===== src/rtl/wb_write_queue.sv =====
// wb_write_queue
//   In-order writeback queue that sits between a producer of register writes
//   and the register file write port.  Each accepted request {rd, data} is
//   queued and drained to the register file at one entry per clock.  Pending
//   entries can be forwarded to two read ports so that a reader never sees a
//   stale register value while its write is still queued.
//
// Handshake: a request is consumed at a rising edge of clk when wb_valid and
//   wb_ready are both 1 at that edge.  wb_ready depends only on queue
//   occupancy and reset, never on wb_valid.  Requests to x0 are consumed and
//   dropped.
//
// Ports
//   clk                    single clock, rising edge
//   rst                    asynchronous, active-low reset
//   wb_valid/wb_ready      writeback request handshake
//   wb_rd, wb_data         destination index and data of the request
//   rf_we/rf_waddr/rf_wdata  register-file write port (head of queue)
//   fwd_addr1/2            source indices being read this cycle
//   fwd_hit1/2, fwd_data1/2  forwarded data from the youngest matching entry
//   count                  number of valid queued entries
module wb_write_queue #(
    parameter int DEPTH = 4,
    parameter int XLEN  = 64
) (
    input  logic                     clk,
    input  logic                     rst,
    input  logic                     wb_valid,
    output logic                     wb_ready,
    input  logic [4:0]               wb_rd,
    input  logic [XLEN-1:0]          wb_data,
    output logic                     rf_we,
    output logic [4:0]               rf_waddr,
    output logic [XLEN-1:0]          rf_wdata,
    input  logic [4:0]               fwd_addr1,
    input  logic [4:0]               fwd_addr2,
    output logic                     fwd_hit1,
    output logic                     fwd_hit2,
    output logic [XLEN-1:0]          fwd_data1,
    output logic [XLEN-1:0]          fwd_data2,
    output logic [$clog2(DEPTH):0]   count
);

    localparam int PW = $clog2(DEPTH);
    localparam int CW = PW + 1;

    // Entry storage is not reset: only slots inside [head, head+count) are
    // ever looked at.
    logic [4:0]      rdMem   [DEPTH];
    logic [XLEN-1:0] dataMem [DEPTH];

    logic [PW-1:0] headPtr;
    logic [PW-1:0] tailPtr;

    logic doPush;
    logic doPop;
    logic notEmpty;

    assign notEmpty = (count != '0);

    // Full means no acceptance, even if the head pops on the same edge.
    assign wb_ready = rst && (count < CW'(DEPTH));
    assign doPush   = wb_valid && wb_ready && (wb_rd != 5'd0);
    assign doPop    = notEmpty;

    always_ff @(posedge clk or negedge rst) begin
        if (!rst) begin
            headPtr <= '0;
            tailPtr <= '0;
            count   <= '0;
        end else begin
            if (doPush) tailPtr <= tailPtr + 1'b1;
            if (doPop)  headPtr <= headPtr + 1'b1;
            case ({doPush, doPop})
                2'b10:   count <= count + 1'b1;
                2'b01:   count <= count - 1'b1;
                default: count <= count;
            endcase
        end
    end

    always_ff @(posedge clk) begin
        if (doPush) begin
            rdMem[tailPtr]   <= wb_rd;
            dataMem[tailPtr] <= wb_data;
        end
    end

    // The head is presented combinationally; the register file captures it
    // on the same edge that pops it.
    assign rf_we    = notEmpty;
    assign rf_waddr = notEmpty ? rdMem[headPtr]   : 5'd0;
    assign rf_wdata = notEmpty ? dataMem[headPtr] : '0;

    // Forwarding walks entries oldest to youngest so a later match overrides
    // an earlier one, leaving the youngest matching entry's data.  The head is
    // still included while it is being written.
    always_comb begin
        fwd_hit1  = 1'b0;
        fwd_hit2  = 1'b0;
        fwd_data1 = '0;
        fwd_data2 = '0;
        for (int i = 0; i < DEPTH; i++) begin
            if (CW'(i) < count) begin
                if ((fwd_addr1 != 5'd0) && (rdMem[headPtr + PW'(i)] == fwd_addr1)) begin
                    fwd_hit1  = 1'b1;
                    fwd_data1 = dataMem[headPtr + PW'(i)];
                end
                if ((fwd_addr2 != 5'd0) && (rdMem[headPtr + PW'(i)] == fwd_addr2)) begin
                    fwd_hit2  = 1'b1;
                    fwd_data2 = dataMem[headPtr + PW'(i)];
                end
            end
        end
    end

endmodule

===== config.mk =====
export PLATFORM = ihp-sg13g2
export DESIGN_NAME = wb_write_queue
export DESIGN_NICKNAME = d
export VERILOG_FILES = /design/src/rtl/wb_write_queue.sv
export SDC_FILE = /design/constraint.sdc
export NUM_CORES = 1
export LEC_CHECK = 0
export ABC_CLOCK_PERIOD_IN_PS = 2400
export BUFFER_PORTS_ARGS = -buffer_cell sg13g2_buf_2
export CAP_MARGIN = 20
export CORE_MARGIN = 20
export CORE_UTILIZATION = 55
export DETAILED_ROUTE_END_ITERATION = 12
export PLACE_DENSITY = 0.8
export SLEW_MARGIN = 20
export SYNTH_ARGS = -nofsm -noshare
export SYNTH_HDL_FRONTEND = slang
export SYNTH_SLANG_ARGS = --single-unit
export TNS_END_PERCENT = 10

===== constraint.sdc =====
create_clock -name clk -period 2.4 [get_ports clk]
set_clock_uncertainty 0.2 [all_clocks]
set_input_delay 0.36 -clock clk [delete_from_list [all_inputs] [get_ports clk]]
set_output_delay 0.36 -clock clk [all_outputs]
set_load 0.01 [all_outputs]

Yosys cells after proc, flatten, opt, wreduce, memory -nomap -nowiden
Memory sizes are Yosys's and may differ from the RTL's. Index checks and enable logic that the tools add are counted.

Memory bits (writable): 276. Input bits: 82. Word-level logic and storage cells: 79. Memories: 2. Output and inout port bits: 204. Register bits: 7.

$add $sub $neg: 6. $lt $le $gt $ge: 5. Equal/unequal tests: 10. Multiplexer cells: 37. Reductions and logical operators: 16.

Memory list: dataMem (words 4, bits a word 64, read ports 4, clocked after Yosys merged registers in 0, wr ports 1, RTL line 50) `logic [XLEN-1:0] dataMem [DEPTH];`; rdMem (words 4, bits a word 5, read ports 4, clocked after Yosys merged registers in 0, wr ports 1, RTL line 49) `logic [4:0] rdMem [DEPTH];`.

Operators by type and width (number): $mux 64 (17); $eq 5x5->1 (8); $mux 1 (18); $reduce_bool 5->1 (3); $logic_and 1x1->1 (11); $lt 1x3->1 const A (2); $lt 2x3->1 const A (2); $pmux 3 s2 (1); $mux 5 (1); $add 2x1->2 const B (2); $add 2x2->2 const B (2); $add 3x1->3 const B (1); $lt 3x3->1 const B (1); $reduce_bool 3->1 (1); $sub 3x1->3 const B (1); $eq 2x1->1 const B (1); $eq 2x2->1 const B (1); $reduce_bool 2->1 (1).

Logic depth before layout (Yosys ltp)
Gate-level depths: netlist (run 1). An unclocked memory read counts as a cell.

Depth in word-level cells: 11. Depth in mapped cells: 13. Mapped depth without buffers: 7.

Worst setup path after synthesis (run 1)
No wires, ideal clock.

Path type: reg-to-output. Start point: reg headPtr[1]. End point: out fwd_data2[10]. Slack: 0.275 ns. Cell stages (with the launch flop): 13. Arrival: 1.565 ns. Path buffers: 5. Cells stage by stage: dfrbpq_1 buf_16 buf_16 mux4_1 xnor2_1 nor4_1 and4_1 buf_4 buf_16 buf_8 nor2b_1 a221oi_1 a21o_1.

Longest elaborated chain between the ends: 11.

Ends and longest elaborated chain: from (decl) (RTL line 52) `logic [PW-1:0] headPtr;`; from (signal assigned) (RTL line 73) `if (doPop) headPtr <= headPtr + 1'b1;`; parallel branches: the longest is 10 deep, another holds $mem_v2 4x5; $mux 64 * (RTL line 104) `if (CW'(i) < count) begin`; to (decl) (RTL line 40) `output logic [XLEN-1:0] fwd_data2,`.

Every way passes the cells marked *.

Worst setup path in the final report (run 1)
Start point: reg headPtr[0]. End point: out fwd_data1[27].

Longest elaborated chain between the ends: 11.

Ends and longest elaborated chain: parallel branches: the longest is 10 deep, another holds $mem_v2 4x5; $mux 64 * (RTL line 104); to (decl) (RTL line 39) `output logic [XLEN-1:0] fwd_data1,`.

Marks and branches as above.

==> results.md, run 1 <==
- Syn-to-layout area delta: 27.98%
- Ys flop type: dfrbpq_1
- First-pass GRT wire length: 162300 um
- Hold Path Class: input port to flip-flop
- CTS clk-pin slew, worst paths: 30 ps
- Setup CP Type: flip-flop to primary output
- 1st-pass router iterations: 5
- DRC errors left: 0
- DR vias/cell: 6.710
- CTS Sinks: 283
- WL Metal3: 46120 um
- Synth Instances: 2391
- Yosys warns: 1
- I/O Pins: 286
- Area of the die: 96780 um^2
- Synthesized area per cell: 16.91 um^2
- # rows: 71
- Status: finished with violations
- Commonest non-fill, non-tap cell in the layout: mux2_1
- Critical path required time: 1840 ps
- Final worst path period share: 118.7%
- Clk root buf: buf_8
- Routability cong.: 0.5681
- Final setup TNS: -48580 ps
- WL Metal2: 53800 um
- H-Tree Level Count: 3
- Violated checks: setup timing
- Final HPWL DP: 84510 um
- Final worst path period need: 2848 ps
- Commonest cells after routing, fill and taps aside: mux2_1 (537), buf_2 (415), buf_1 (360), dfrbpq_1 (281), tiehi (276)
- Gr ovfl total: 0
- Max-fanout violation count: 0
- Pleak: 1779 nW
- Setup violations, final: 130
- Die Y-Extent: 311.1 um
- Crit. End Element: primary output
- Die X: 311.1 um
- Final worst-path setup slack: -448.3 ps
- CTS tree: done
- Post-Route WL: 110200 um
- Final Hold Fails: 0
- DP Area: 47700 um^2
- Max cap viols: 0
- RSZ-0062 raised after global routing: true
- Max Used Layer: Metal5
- # diodes: 0
- Fmax: 351.1 MHz
- Slew Limit Fails: 0
- Core Region: 72660 um^2
- VDD IR max: 12810 uV
- Total CTS buffers: 45
- Nets: 3457
- Crit path max fanout: 8
- Antenna violations before repair: 0
- Total track usage: 14.08%
- Clock buffer depth: 3
- Layout cell share with drive strength beyond 1: 22.23%
- Final instance area: 51730 um^2
- Routed Antenna Nets: 0
- Initial Utilization: 55.64%
- PwrDens: 570.2 nW/um^2
- Pin count of the biggest net entering global routing: 9
- Hold buffer count at cts: 0
- Worst slew margin: 85.99%
- WL Metal4: 10010 um
- Port Buffers: 285
- Slew at the pin closest to its max-slew limit: 351.2 ps
- Wire per inst: 32.62 um
- Startpoint Class: flip-flop
- Seq cells post-synth: 283
- Clock Latency Late Sink: 320 ps
- Sequential-to-total area share from yosys stat: 34.30%
- Mapped cell area: 40420 um^2
- N_taps: 0
- Netlist cell types: 36
- Iteration-0 DRC Markers: 1753
- WP data arrival: 2290 ps
- Vias in the first global route: 21770
- Vias: 22670
[through the flow]
stage | setup WS, ps | std cells | utilization (%) | total power [mW] | hold slack (ps)
after floorplan | 275.2 | 2666 | - | 20.14 | 107.3
after CTS | -390.6 | 3347 | 69.69 | 28.66 | 1.082
after global placement | -257.8 | 3284 | 65.66 | 23.34 | 96.51
final | -448.3 | 3378 | 71.20 | 29.50 | 51.20
after detailed placement | -294.1 | 3284 | 65.66 | 24.06 | 117.5
after global routing | -592.5 | 3378 | 71.20 | 30.79 | -2.711
[synthesized netlist by cell type, types with 32 or more instances]
master	instances	area [um^2]
a21oi_1	150	1361
xnor2_1	32	464.5
nand3_1	131	1188
nor3_1	64	580.6
buf_1	99	718.5
nor2_1	256	1858
o21ai_1	72	653.2
a21oi_2	48	696.7
buf_4	36	522.5
nand2_1	73	529.8
a221oi_1	125	1814
mux2_1	538	9761
nand4_1	66	718.5
buf_8	36	849.1
buf_2	96	870.9
nor2b_1	126	1143
a21o_1	66	838.3
dfrbpq_1	283	13860
[power by group]
part,switching [mW],internal [mW],total (mW)
combinational,7.19,7.17,14.4
sequential,1.35,9.58,10.9
clock,1.47,2.75,4.22
total,10.0,19.5,29.5
[worst max-delay path: stages, from the launching register on]
cell and delay [ps]:
dfrbpq_2 210, buf_8 100, buf_1 120, mux4_1 190
xor2_1 120, nor4_2 170, nand4_1 130, buf_2 120
buf_4 80, nand2_2 70, buf_16 100, buf_16 80
a21oi_2 30, a221oi_1 220, buf_2 150, buf_8 80
[per-layer routing]
layer,vias to the layer above,track usage (%)
Metal1,10650,-
Metal2,10590,35.27
Metal3,1386,21.20
Metal4,45,1.444
Metal5,-,0
[what timing repair did]
action,4_1_cts,5_1_grt
resized for setup,125,129
setup buffers,13,32
setup endpoints to repair,189,187
pin swaps,66,49
endpoints found under the hold margin,0,0
[state kept, by name, indices dropped and copies added (netlist names)]
| signal | cells |
|---|---|
| tailPtr | 2 |
| rdMem | 20 |
| headPtr | 2 |
| dataMem | 256 |
| count | 3 |
[logic make-up after synthesis]
group / Yosys count / share of synthesized area, %
other: 1 / 0.01795
flip-flops: 283 / 34.30
buffers and inverters: 290 / 8.824
AO/OA/AOI/OAI: 463 / 13.32
multiplexers: 558 / 26.03
AND/OR/NAND/NOR: 753 / 15.96
XOR/XNOR: 43 / 1.544
[path summary, 6_finish.rpt]
check                                       start                  endpoint  slack [ps]  cells past startpoint
max                        headPtr[0]$_DFFE_PN0P_             fwd_data1[27]        -450                     15
min                                      wb_rd[2]     rdMem[0][2]$_DFFE_PP_          50                      2
max reg2reg                  count[2]$_DFFE_PN0P_  dataMem[2][38]$_DFFE_PP_         450                      8
min reg2reg                tailPtr[0]$_DFFE_PN0P_    tailPtr[0]$_DFFE_PN0P_         120                      1
max in group asynchronous                     rst    headPtr[1]$_DFFE_PN0P_        1710                      2
min in group asynchronous                     rst      count[0]$_DFFE_PN0P_         270                      2
[cell type report]
class                      instances  area [um^2]
timing repair buffer             941        10340
fill                            3081        20920
sequential                       283        13870
tie                              276         2003
clock buffer                      50         2072
inverter                          11        65.32
multi-input combinational       1817        23380
Note: power is estimated with default switching activity, not from simulation.
==> inputs of run 2 (changes only) <==
--- a/config.mk
+++ b/config.mk
@@ -5,11 +5,13 @@
 export SDC_FILE = /design/constraint.sdc
 export NUM_CORES = 1
 export LEC_CHECK = 0
-export ABC_CLOCK_PERIOD_IN_PS = 2400
+export ABC_CLOCK_PERIOD_IN_PS = 3200
 export BUFFER_PORTS_ARGS = -buffer_cell sg13g2_buf_2
 export CAP_MARGIN = 20
 export CORE_MARGIN = 20
 export CORE_UTILIZATION = 55
+export CTS_BUF_LIST = sg13g2_buf_8
+export CTS_CLUSTER_SIZE = 6
 export DETAILED_ROUTE_END_ITERATION = 12
 export PLACE_DENSITY = 0.8
 export SLEW_MARGIN = 20
==> constraint.sdc (replaced) <==
create_clock -name clk -period 3.2 [get_ports clk]
set_clock_uncertainty 0.2 [all_clocks]
set_input_delay 0.48 -clock clk [delete_from_list [all_inputs] [get_ports clk]]
set_output_delay 0.48 -clock clk [all_outputs]
set_load 0.01 [all_outputs]
==> run 2 against run 1 <==
Net effect: the run now ends clean; count of clock-buffer cells in the layout rose by 7; critical path depth decreased by 4; utilization shrank 7.3 points; critical path type unchanged.
==> results.md, run 2 (synthesis results as in run 1) <==
- Status: finished clean
- Largest Register: dataMem
- Area of the die: 96780 um^2 (unchanged)
- Commonest non-fill, non-tap cell in the layout: mux2_1
- Clock buffer depth: 3 (unchanged)
- Crit. End Element: primary output
- Setup violations, final: 0 (-100%)
- Crit-path max cell delay: 290 ps (+70 ps)
- VDD IR max: 5830 uV (-54%)
- Critical path required time: 2520 ps (+680 ps)
- CTS tree: done
- Metal3 Use GR: 20.50% (-0.70 points)
- First-pass GRT wire length: 151500 um (-6.6%)
- Setup WS pre-CTS: 6.310 ps (+300.4 ps)
- Setup CP Type: flip-flop to primary output
- Routability cong.: 0.5678 (about the same)
- Pleak: 1937 nW (+8.9%)
- Final Hold Fails: 0 (unchanged)
- H-Tree Level Count: 3 (unchanged)
- Seq pwr share: 41.0% (+4.0 points)
- DP Cell Count: 3071 (-6.5%)
- Hold Path Class: flip-flop to flip-flop
- Routed Antenna Nets: 0 (unchanged)
- Hold Crit Start: tailPtr[1]$_DFFE_PN0P_
- Critical Path Source: headPtr[0]$_DFFE_PN0P_
- WP data arrival: 2390 ps (+100 ps)
- NetSw: 6.882 mW (-31%)
- Combinational share of power: 47.5% (-1.2 points)
- Pin count of the biggest net entering global routing: 9 (unchanged)
- Clk pwr share: 11.5% (-2.8 points)
- Syn-to-layout area delta: 14.83%
- Max-fanout violation count: 0 (unchanged)
- Crit path max-delay family: buffers and inverters
- GR Layer Usage Metal2: 32.49% (-2.8 points)
- Vias in the first global route: 20430 (-6.1%)
- Number of flip-flops under the largest register name: 256 (unchanged)
- CP Cell Sequence: buf_4, mux4_1, xnor2_1, nand4_1, a21oi_1, and2_1, buf_8, buf_1, a21oi_1, a221oi_1, buf_2
- Fmax: 325.5 MHz
- Layout cell share with drive strength beyond 1: 16.09% (-6.1 points)
- Worst r2r src: count[2]$_DFFE_PN0P_
- # rows: 71 (unchanged)
- DP Area: 44740 um^2 (-6.2%)
- Vias: 21250 (-6.3%)
- GRT Metal4 Usage: 0.9673% (-0.48 points)
- Worst slew margin: 85.96% (about the same)
- Clock Latency Late Sink: 310 ps (about the same)
- Slew at the pin closest to its max-slew limit: 352.1 ps (+0.8411 ps)
- Crit-path slowest cell: mux4_1
- Crit path max fanout: 8 (unchanged)
- # diodes: 0 (unchanged)
- Top flop regs: dataMem (256), rdMem (20), count (3)
- Die Y-Extent: 311.1 um (unchanged)
- Clk root buf: buf_8
- CTS Sinks: 283 (unchanged)
- Final worst path period share: 96.00%
- Final instance area: 46420 um^2 (-10%)
- Antenna violations before repair: 0 (unchanged)
- Final HPWL DP: 81660 um (-3.4%)
- Final worst-path setup slack: 127.9 ps (+576.3 ps)
- Internal power: 12.99 mW (-33%)
- Max cap viols: 0 (unchanged)
- Port Buffers: 285 (unchanged)
- CP bufs+invs: 4 (-4)
- Slew Limit Fails: 0 (unchanged)
- 1st-pass router iterations: 5 (unchanged)
- Startpoint Class: flip-flop
- I/O Pins: 286 (unchanged)
- Core Region: 72660 um^2 (unchanged)
- DRC errors left: 0 (unchanged)
- Non-Filler Instances: 3144 (-6.9%)
- Total track usage: 13.16% (-0.92 points)
- Total CTS buffers: 57 (+27%)
- Initial Utilization: 55.64% (unchanged)
- GRT busiest layer: Metal2
- N_taps: 0 (unchanged)
- Final worst path period need: 3072 ps
- Switching Fraction: 34.64% (+0.72 points)
- CTS clk-pin slew, worst paths: 30 ps (about the same)
- Commonest cells after routing, fill and taps aside: mux2_1 (537), buf_2 (346), buf_1 (320), dfrbpq_1 (281), tiehi (276)
- PwrDens: 428.1 nW/um^2 (-25%)
- Gr ovfl total: 0 (unchanged)
- Die X: 311.1 um (unchanged)
- Nets: 3226 (-6.7%)
- Wire per inst: 32.47 um (-0.45%)
- DR vias/cell: 6.759 (+0.73%)
- Filler cell count: 3590 (+17%)
- Iteration-0 DRC Markers: 1639 (-6.5%)
- Post-Route WL: 102100 um (-7.3%)
- CP dominant cell by count: a21oi_1
## run 2: cell count changes in the layout (fill, tap and decap cells not counted), moves of 6 or more
| cell | change |
|---|---|
| nor3_1 | +35 |
| nor3_2 | -35 |
| nor2b_2 | -6 |
| buf_4 | -45 |
| buf_16 | -69 |
| buf_8 | -13 |
| buf_2 | -69 |
| buf_1 | -40 |
| nor2b_1 | +6 |
## run 2: power by group through the flow
stage          Sequential [mW]  Combinational, mW  Clock [mW]
6_report                  8.15               9.44        2.28
4_1_cts                   8.14               9.15        2.29
5_1_grt                   8.29               10.1        2.43
2_1_floorplan             7.72               7.39           0
3_5_place_dp              8.17               9.03           0
3_3_place_gp              8.05               8.69           0
## run 2: area by class of cell
type	count	area, um^2	share of cell area, %
Inverter	11	65.32	0.1407
Sequential cell	283	13870	29.88
Tie cell	276	2003	4.316
Multi-Input combinational cell	1817	23060	49.68
Clock inverter	2	16.33	0.03518
Timing Repair Buffer	698	6062	13.06
Clock buffer	57	1344	2.897
## run 2: per-stage QoR
stage / hold WS, ps / power (mW) / util (%) / TNS, ps
floorplan: 107.3 / 15.11 / - / 0
global placement: 98.74 / 16.74 / 61.58 / 0
detailed placement: 117.7 / 17.20 / 61.58 / 0
CTS: 125.7 / 19.58 / 63.62 / 0
global route: 134.8 / 20.79 / 63.88 / -173.6
finish: 123.3 / 19.87 / 63.88 / 0
## run 2: routing by layer
| layer | part of all wire (%) | up-vias | wire length [um] |
|---|---|---|---|
| Metal4 | 7.9 | 26 | 8056 |
| Metal3 | 43 | 1227 | 43860 |
| Metal5 | 0.13 | - | 133 |
| Metal1 | - | 10170 | - |
| Metal2 | 49 | 9828 | 50050 |
## run 2: worst paths after layout
path | endpoint | slack (ps) | depth (start not counted)
min in group asynchronous | count[2]$_DFFE_PN0P_ | 270 | 1
setup / recovery | fwd_data1[4] | 130 | 11
hold / removal | tailPtr[1]$_DFFE_PN0P_ | 120 | 1
max in group asynchronous | tailPtr[1]$_DFFE_PN0P_ | 2500 | 1
hold reg to reg | tailPtr[1]$_DFFE_PN0P_ | 120 | 1
setup reg to reg | dataMem[0][14]$_DFFE_PP_ | 990 | 8
## run 2: worst register-to-register path: stages, from the launching register on
cell and delay (ps):
dfrbpq_1 250, nor2b_1 140, nand2_1 100, a21oi_1 280
inv_1 80, nor3_1 130, buf_1 290, buf_1 370
mux2_1 240
## run 2: timing repair
item / 4_1_cts / 5_1_grt
setup buffers: 4 / 11
hold buffers: 0 / 0
pin swaps: 2 / 6
gates resized for setup: 18 / 25
endpoints found under the setup margin: 127 / 117
==> inputs of run 3 (changes only) <==
--- a/config.mk
+++ b/config.mk
@@ -5,7 +5,7 @@
 export SDC_FILE = /design/constraint.sdc
 export NUM_CORES = 1
 export LEC_CHECK = 0
-export ABC_CLOCK_PERIOD_IN_PS = 3200
+export ABC_CLOCK_PERIOD_IN_PS = 3500
 export BUFFER_PORTS_ARGS = -buffer_cell sg13g2_buf_2
 export CAP_MARGIN = 20
 export CORE_MARGIN = 20
==> constraint.sdc (replaced) <==
create_clock -name clk -period 3.5 [get_ports clk]
set_clock_uncertainty 0.2 [all_clocks]
set_input_delay 0.525 -clock clk [delete_from_list [all_inputs] [get_ports clk]]
set_output_delay 0.525 -clock clk [all_outputs]
set_load 0.01 [all_outputs]
==> run 3 against run 2 <==
Net effect: sequential share of layout area up 0.17 points; critical path depth up 1; final cell count down 0.48%; utilization down 0.35 points; via count down 0.44%; count of clock-buffer cells in the layout unchanged; total power down 8.7%; hold slack worse by 3.4 ps; die area unchanged; critical path type unchanged; critical endpoint is now fwd_data1[15].
==> results.md, run 3 (synthesis results as in run 1) <==
- Status: finished clean
- Core Region: 72660 um^2 (unchanged)
- Final worst path period need: 3346 ps
- Routed Antenna Nets: 0 (unchanged)
- DRC errors left: 0 (unchanged)
- Setup CP Type: flip-flop to primary output
- Pin count of the biggest net entering global routing: 9 (unchanged)
- Hold buffer count at cts: 0 (unchanged)
- Internal power: 11.81 mW (-9.0%)
- Largest Register: dataMem
- Final instance area: 46160 um^2 (-0.55%)
- Initial Utilization: 55.64% (unchanged)
- 1st-pass router iterations: 5 (unchanged)
- Antenna violations before repair: 0 (unchanged)
- Crit path max fanout: 8 (unchanged)
- Final HPWL DP: 81360 um (-0.36%)
- Hold Slack: 119.9 ps (-3.430 ps)
- Total track usage: 13.06% (-0.094 points)
- Clock Latency Late Sink: 310 ps (about the same)
- Final setup TNS: 0 ps (unchanged)
- Final worst path period share: 95.59%
- Worst r2r src: count[2]$_DFFE_PN0P_
- Commonest cells after routing, fill and taps aside: mux2_1 (538), buf_2 (330), buf_1 (330), dfrbpq_1 (281), tiehi (276)
- GR Layer Usage Metal2: 31.71% (-0.78 points)
- CTS tree: done
- Syn-to-layout area delta: 14.19%
- Wire per inst: 32.31 um (-0.50%)
- H-Tree Level Count: 3 (unchanged)
- Slew at the pin closest to its max-slew limit: 434.8 ps (+82.69 ps)
- PwrDens: 392.8 nW/um^2 (-8.2%)
- DP Area: 44650 um^2 (-0.20%)
- Metal3 Use GR: 20.98% (+0.47 points)
- Finished Core Util: 63.53% (-0.35 points)
- CTS clk-pin slew, worst paths: 30 ps (about the same)
- Nets: 3211 (-0.46%)
- Worst Hold Path Cells: 1 (unchanged)
- Routability cong.: 0.5737 (+1.0%)
- Number of flip-flops under the largest register name: 256 (unchanged)
- I/O Pins: 286 (unchanged)
- Combinational share of power: 47.2% (-0.3 points)
- Die X: 311.1 um (unchanged)
- CTS Sinks: 283 (unchanged)
- Worst-case hold path end point: tailPtr[1]$_DFFE_PN0P_
- Setup violations, final: 0 (unchanged)
- Hold Crit Start: tailPtr[1]$_DFFE_PN0P_
- R2R Setup Slk: 1190 ps (+200 ps)
- # diodes: 0 (unchanged)
- Area of the die: 96780 um^2 (unchanged)
- GRT Metal4 Usage: 0.7265% (-0.24 points)
- RSZ-0062 raised after global routing: true
- First-pass GRT wire length: 150800 um (-0.48%)
- Setup WS pre-CTS: 85.54 ps (+79.23 ps)
- R2R depth: 8 (unchanged)
- Fmax: 298.9 MHz
- NetSw: 6.319 mW (-8.2%)
- VDD IR max: 6255 uV (+7.3%)
- Iteration-0 DRC Markers: 1666 (+1.6%)
- Final worst-path setup slack: 154.4 ps (+26.43 ps)
- Max-fanout violation count: 0 (unchanged)
- Critical path required time: 2770 ps (+250 ps)
- Switching Fraction: 34.85% (+0.21 points)
- Crit. End Element: primary output
- Post-Route WL: 101100 um (-0.97%)
- Final Hold Fails: 0 (unchanged)
- Vias: 21160 (-0.44%)
- Gr ovfl total: 0 (unchanged)
- Clk pwr share: 11.6% (about the same)
- Commonest non-fill, non-tap cell in the layout: mux2_1
- Vias in the first global route: 20620 (+0.90%)
- WP data arrival: 2620 ps (+230 ps)
- Slew Limit Fails: 0 (unchanged)
- Port Buffers: 285 (unchanged)
- Worst slew margin: 82.66% (-3.3 points)
- Max cap viols: 0 (unchanged)
- Reg2Reg Capture Point: dataMem[0][24]$_DFFE_PP_
- GRT busiest layer: Metal2
- Hold Path Class: flip-flop to flip-flop
- N_taps: 0 (unchanged)
- Seq pwr share: 41.2% (+0.2 points)
- DR vias/cell: 6.761 (about the same)
- Die Y-Extent: 311.1 um (unchanged)
- Clock buffer depth: 3 (unchanged)
- Top flop regs: dataMem (256), rdMem (20), count (3)
- Clk root buf: buf_8
- Pleak: 1959 nW (+1.1%)
- # rows: 71 (unchanged)
- Startpoint Class: flip-flop
- Layout cell share with drive strength beyond 1: 15.15% (-0.95 points)
- Total CTS buffers: 57 (unchanged)
[run 3: worst max path at each step]
stage	startpoint	end
6_report	headPtr[1]$_DFFE_PN0P_	fwd_data1[15]
5_1_grt	headPtr[1]$_DFFE_PN0P_	fwd_data1[27]
4_1_cts	headPtr[1]$_DFFE_PN0P_	fwd_data2[1]
3_5_place_dp	headPtr[0]$_DFFE_PN0P_	fwd_data2[15]
3_3_place_gp	headPtr[0]$_DFFE_PN0P_	fwd_data2[15]
2_1_floorplan	fwd_addr2[1]	fwd_data2[25]
[run 3: through the flow]
stage	total power, mW	cells
after floorplan	13.81	2666
after global placement	15.36	3065
after detailed placement	15.75	3065
after CTS	17.90	3126
after global routing	18.96	3129
final	18.13	3129
[run 3: power by group through the flow]
| stage | registers, mW | logic [mW] | clock network, mW |
|---|---|---|---|
| after floorplan | 7.05 | 6.76 | 0 |
| after global placement | 7.37 | 7.99 | 0 |
| after detailed placement | 7.48 | 8.26 | 0 |
| after CTS | 7.45 | 8.35 | 2.10 |
| after global routing | 7.59 | 9.14 | 2.22 |
| final | 7.47 | 8.57 | 2.10 |
[run 3: final cells by class]
class,count,area (um^2)
clock inverter,2,16.33
fill,3604,26500
multi-input combinational,1817,23020
inverter,11,61.69
tie,276,2003
clock buffer,57,1344
sequential,283,13870
timing repair buffer,683,5850
[run 3: routing by layer]
metal   routed length (um)  vias to the layer above
Metal2               49370                     9903
Metal5                  36                        -
Metal1                   -                    10150
Metal3               44860                     1099
Metal4                6838                        7
[run 3: worst max-delay path, cell delays in order, from the launching register on]
cell      delay, ps
dfrbpq_2        270
buf_1           280
mux4_1          340
xor2_1          140
nor4_2          140
nand4_1         180
buf_4           140
nand2_2          50
buf_8            90
buf_2           140
a21oi_2          50
a221oi_1        310
buf_2           170
[run 3: repair_timing]
action,4_1_cts,5_1_grt
setup endpoints to repair,112,93
gates resized for setup,3,15
setup buffers,2,3
pin swaps,1,2
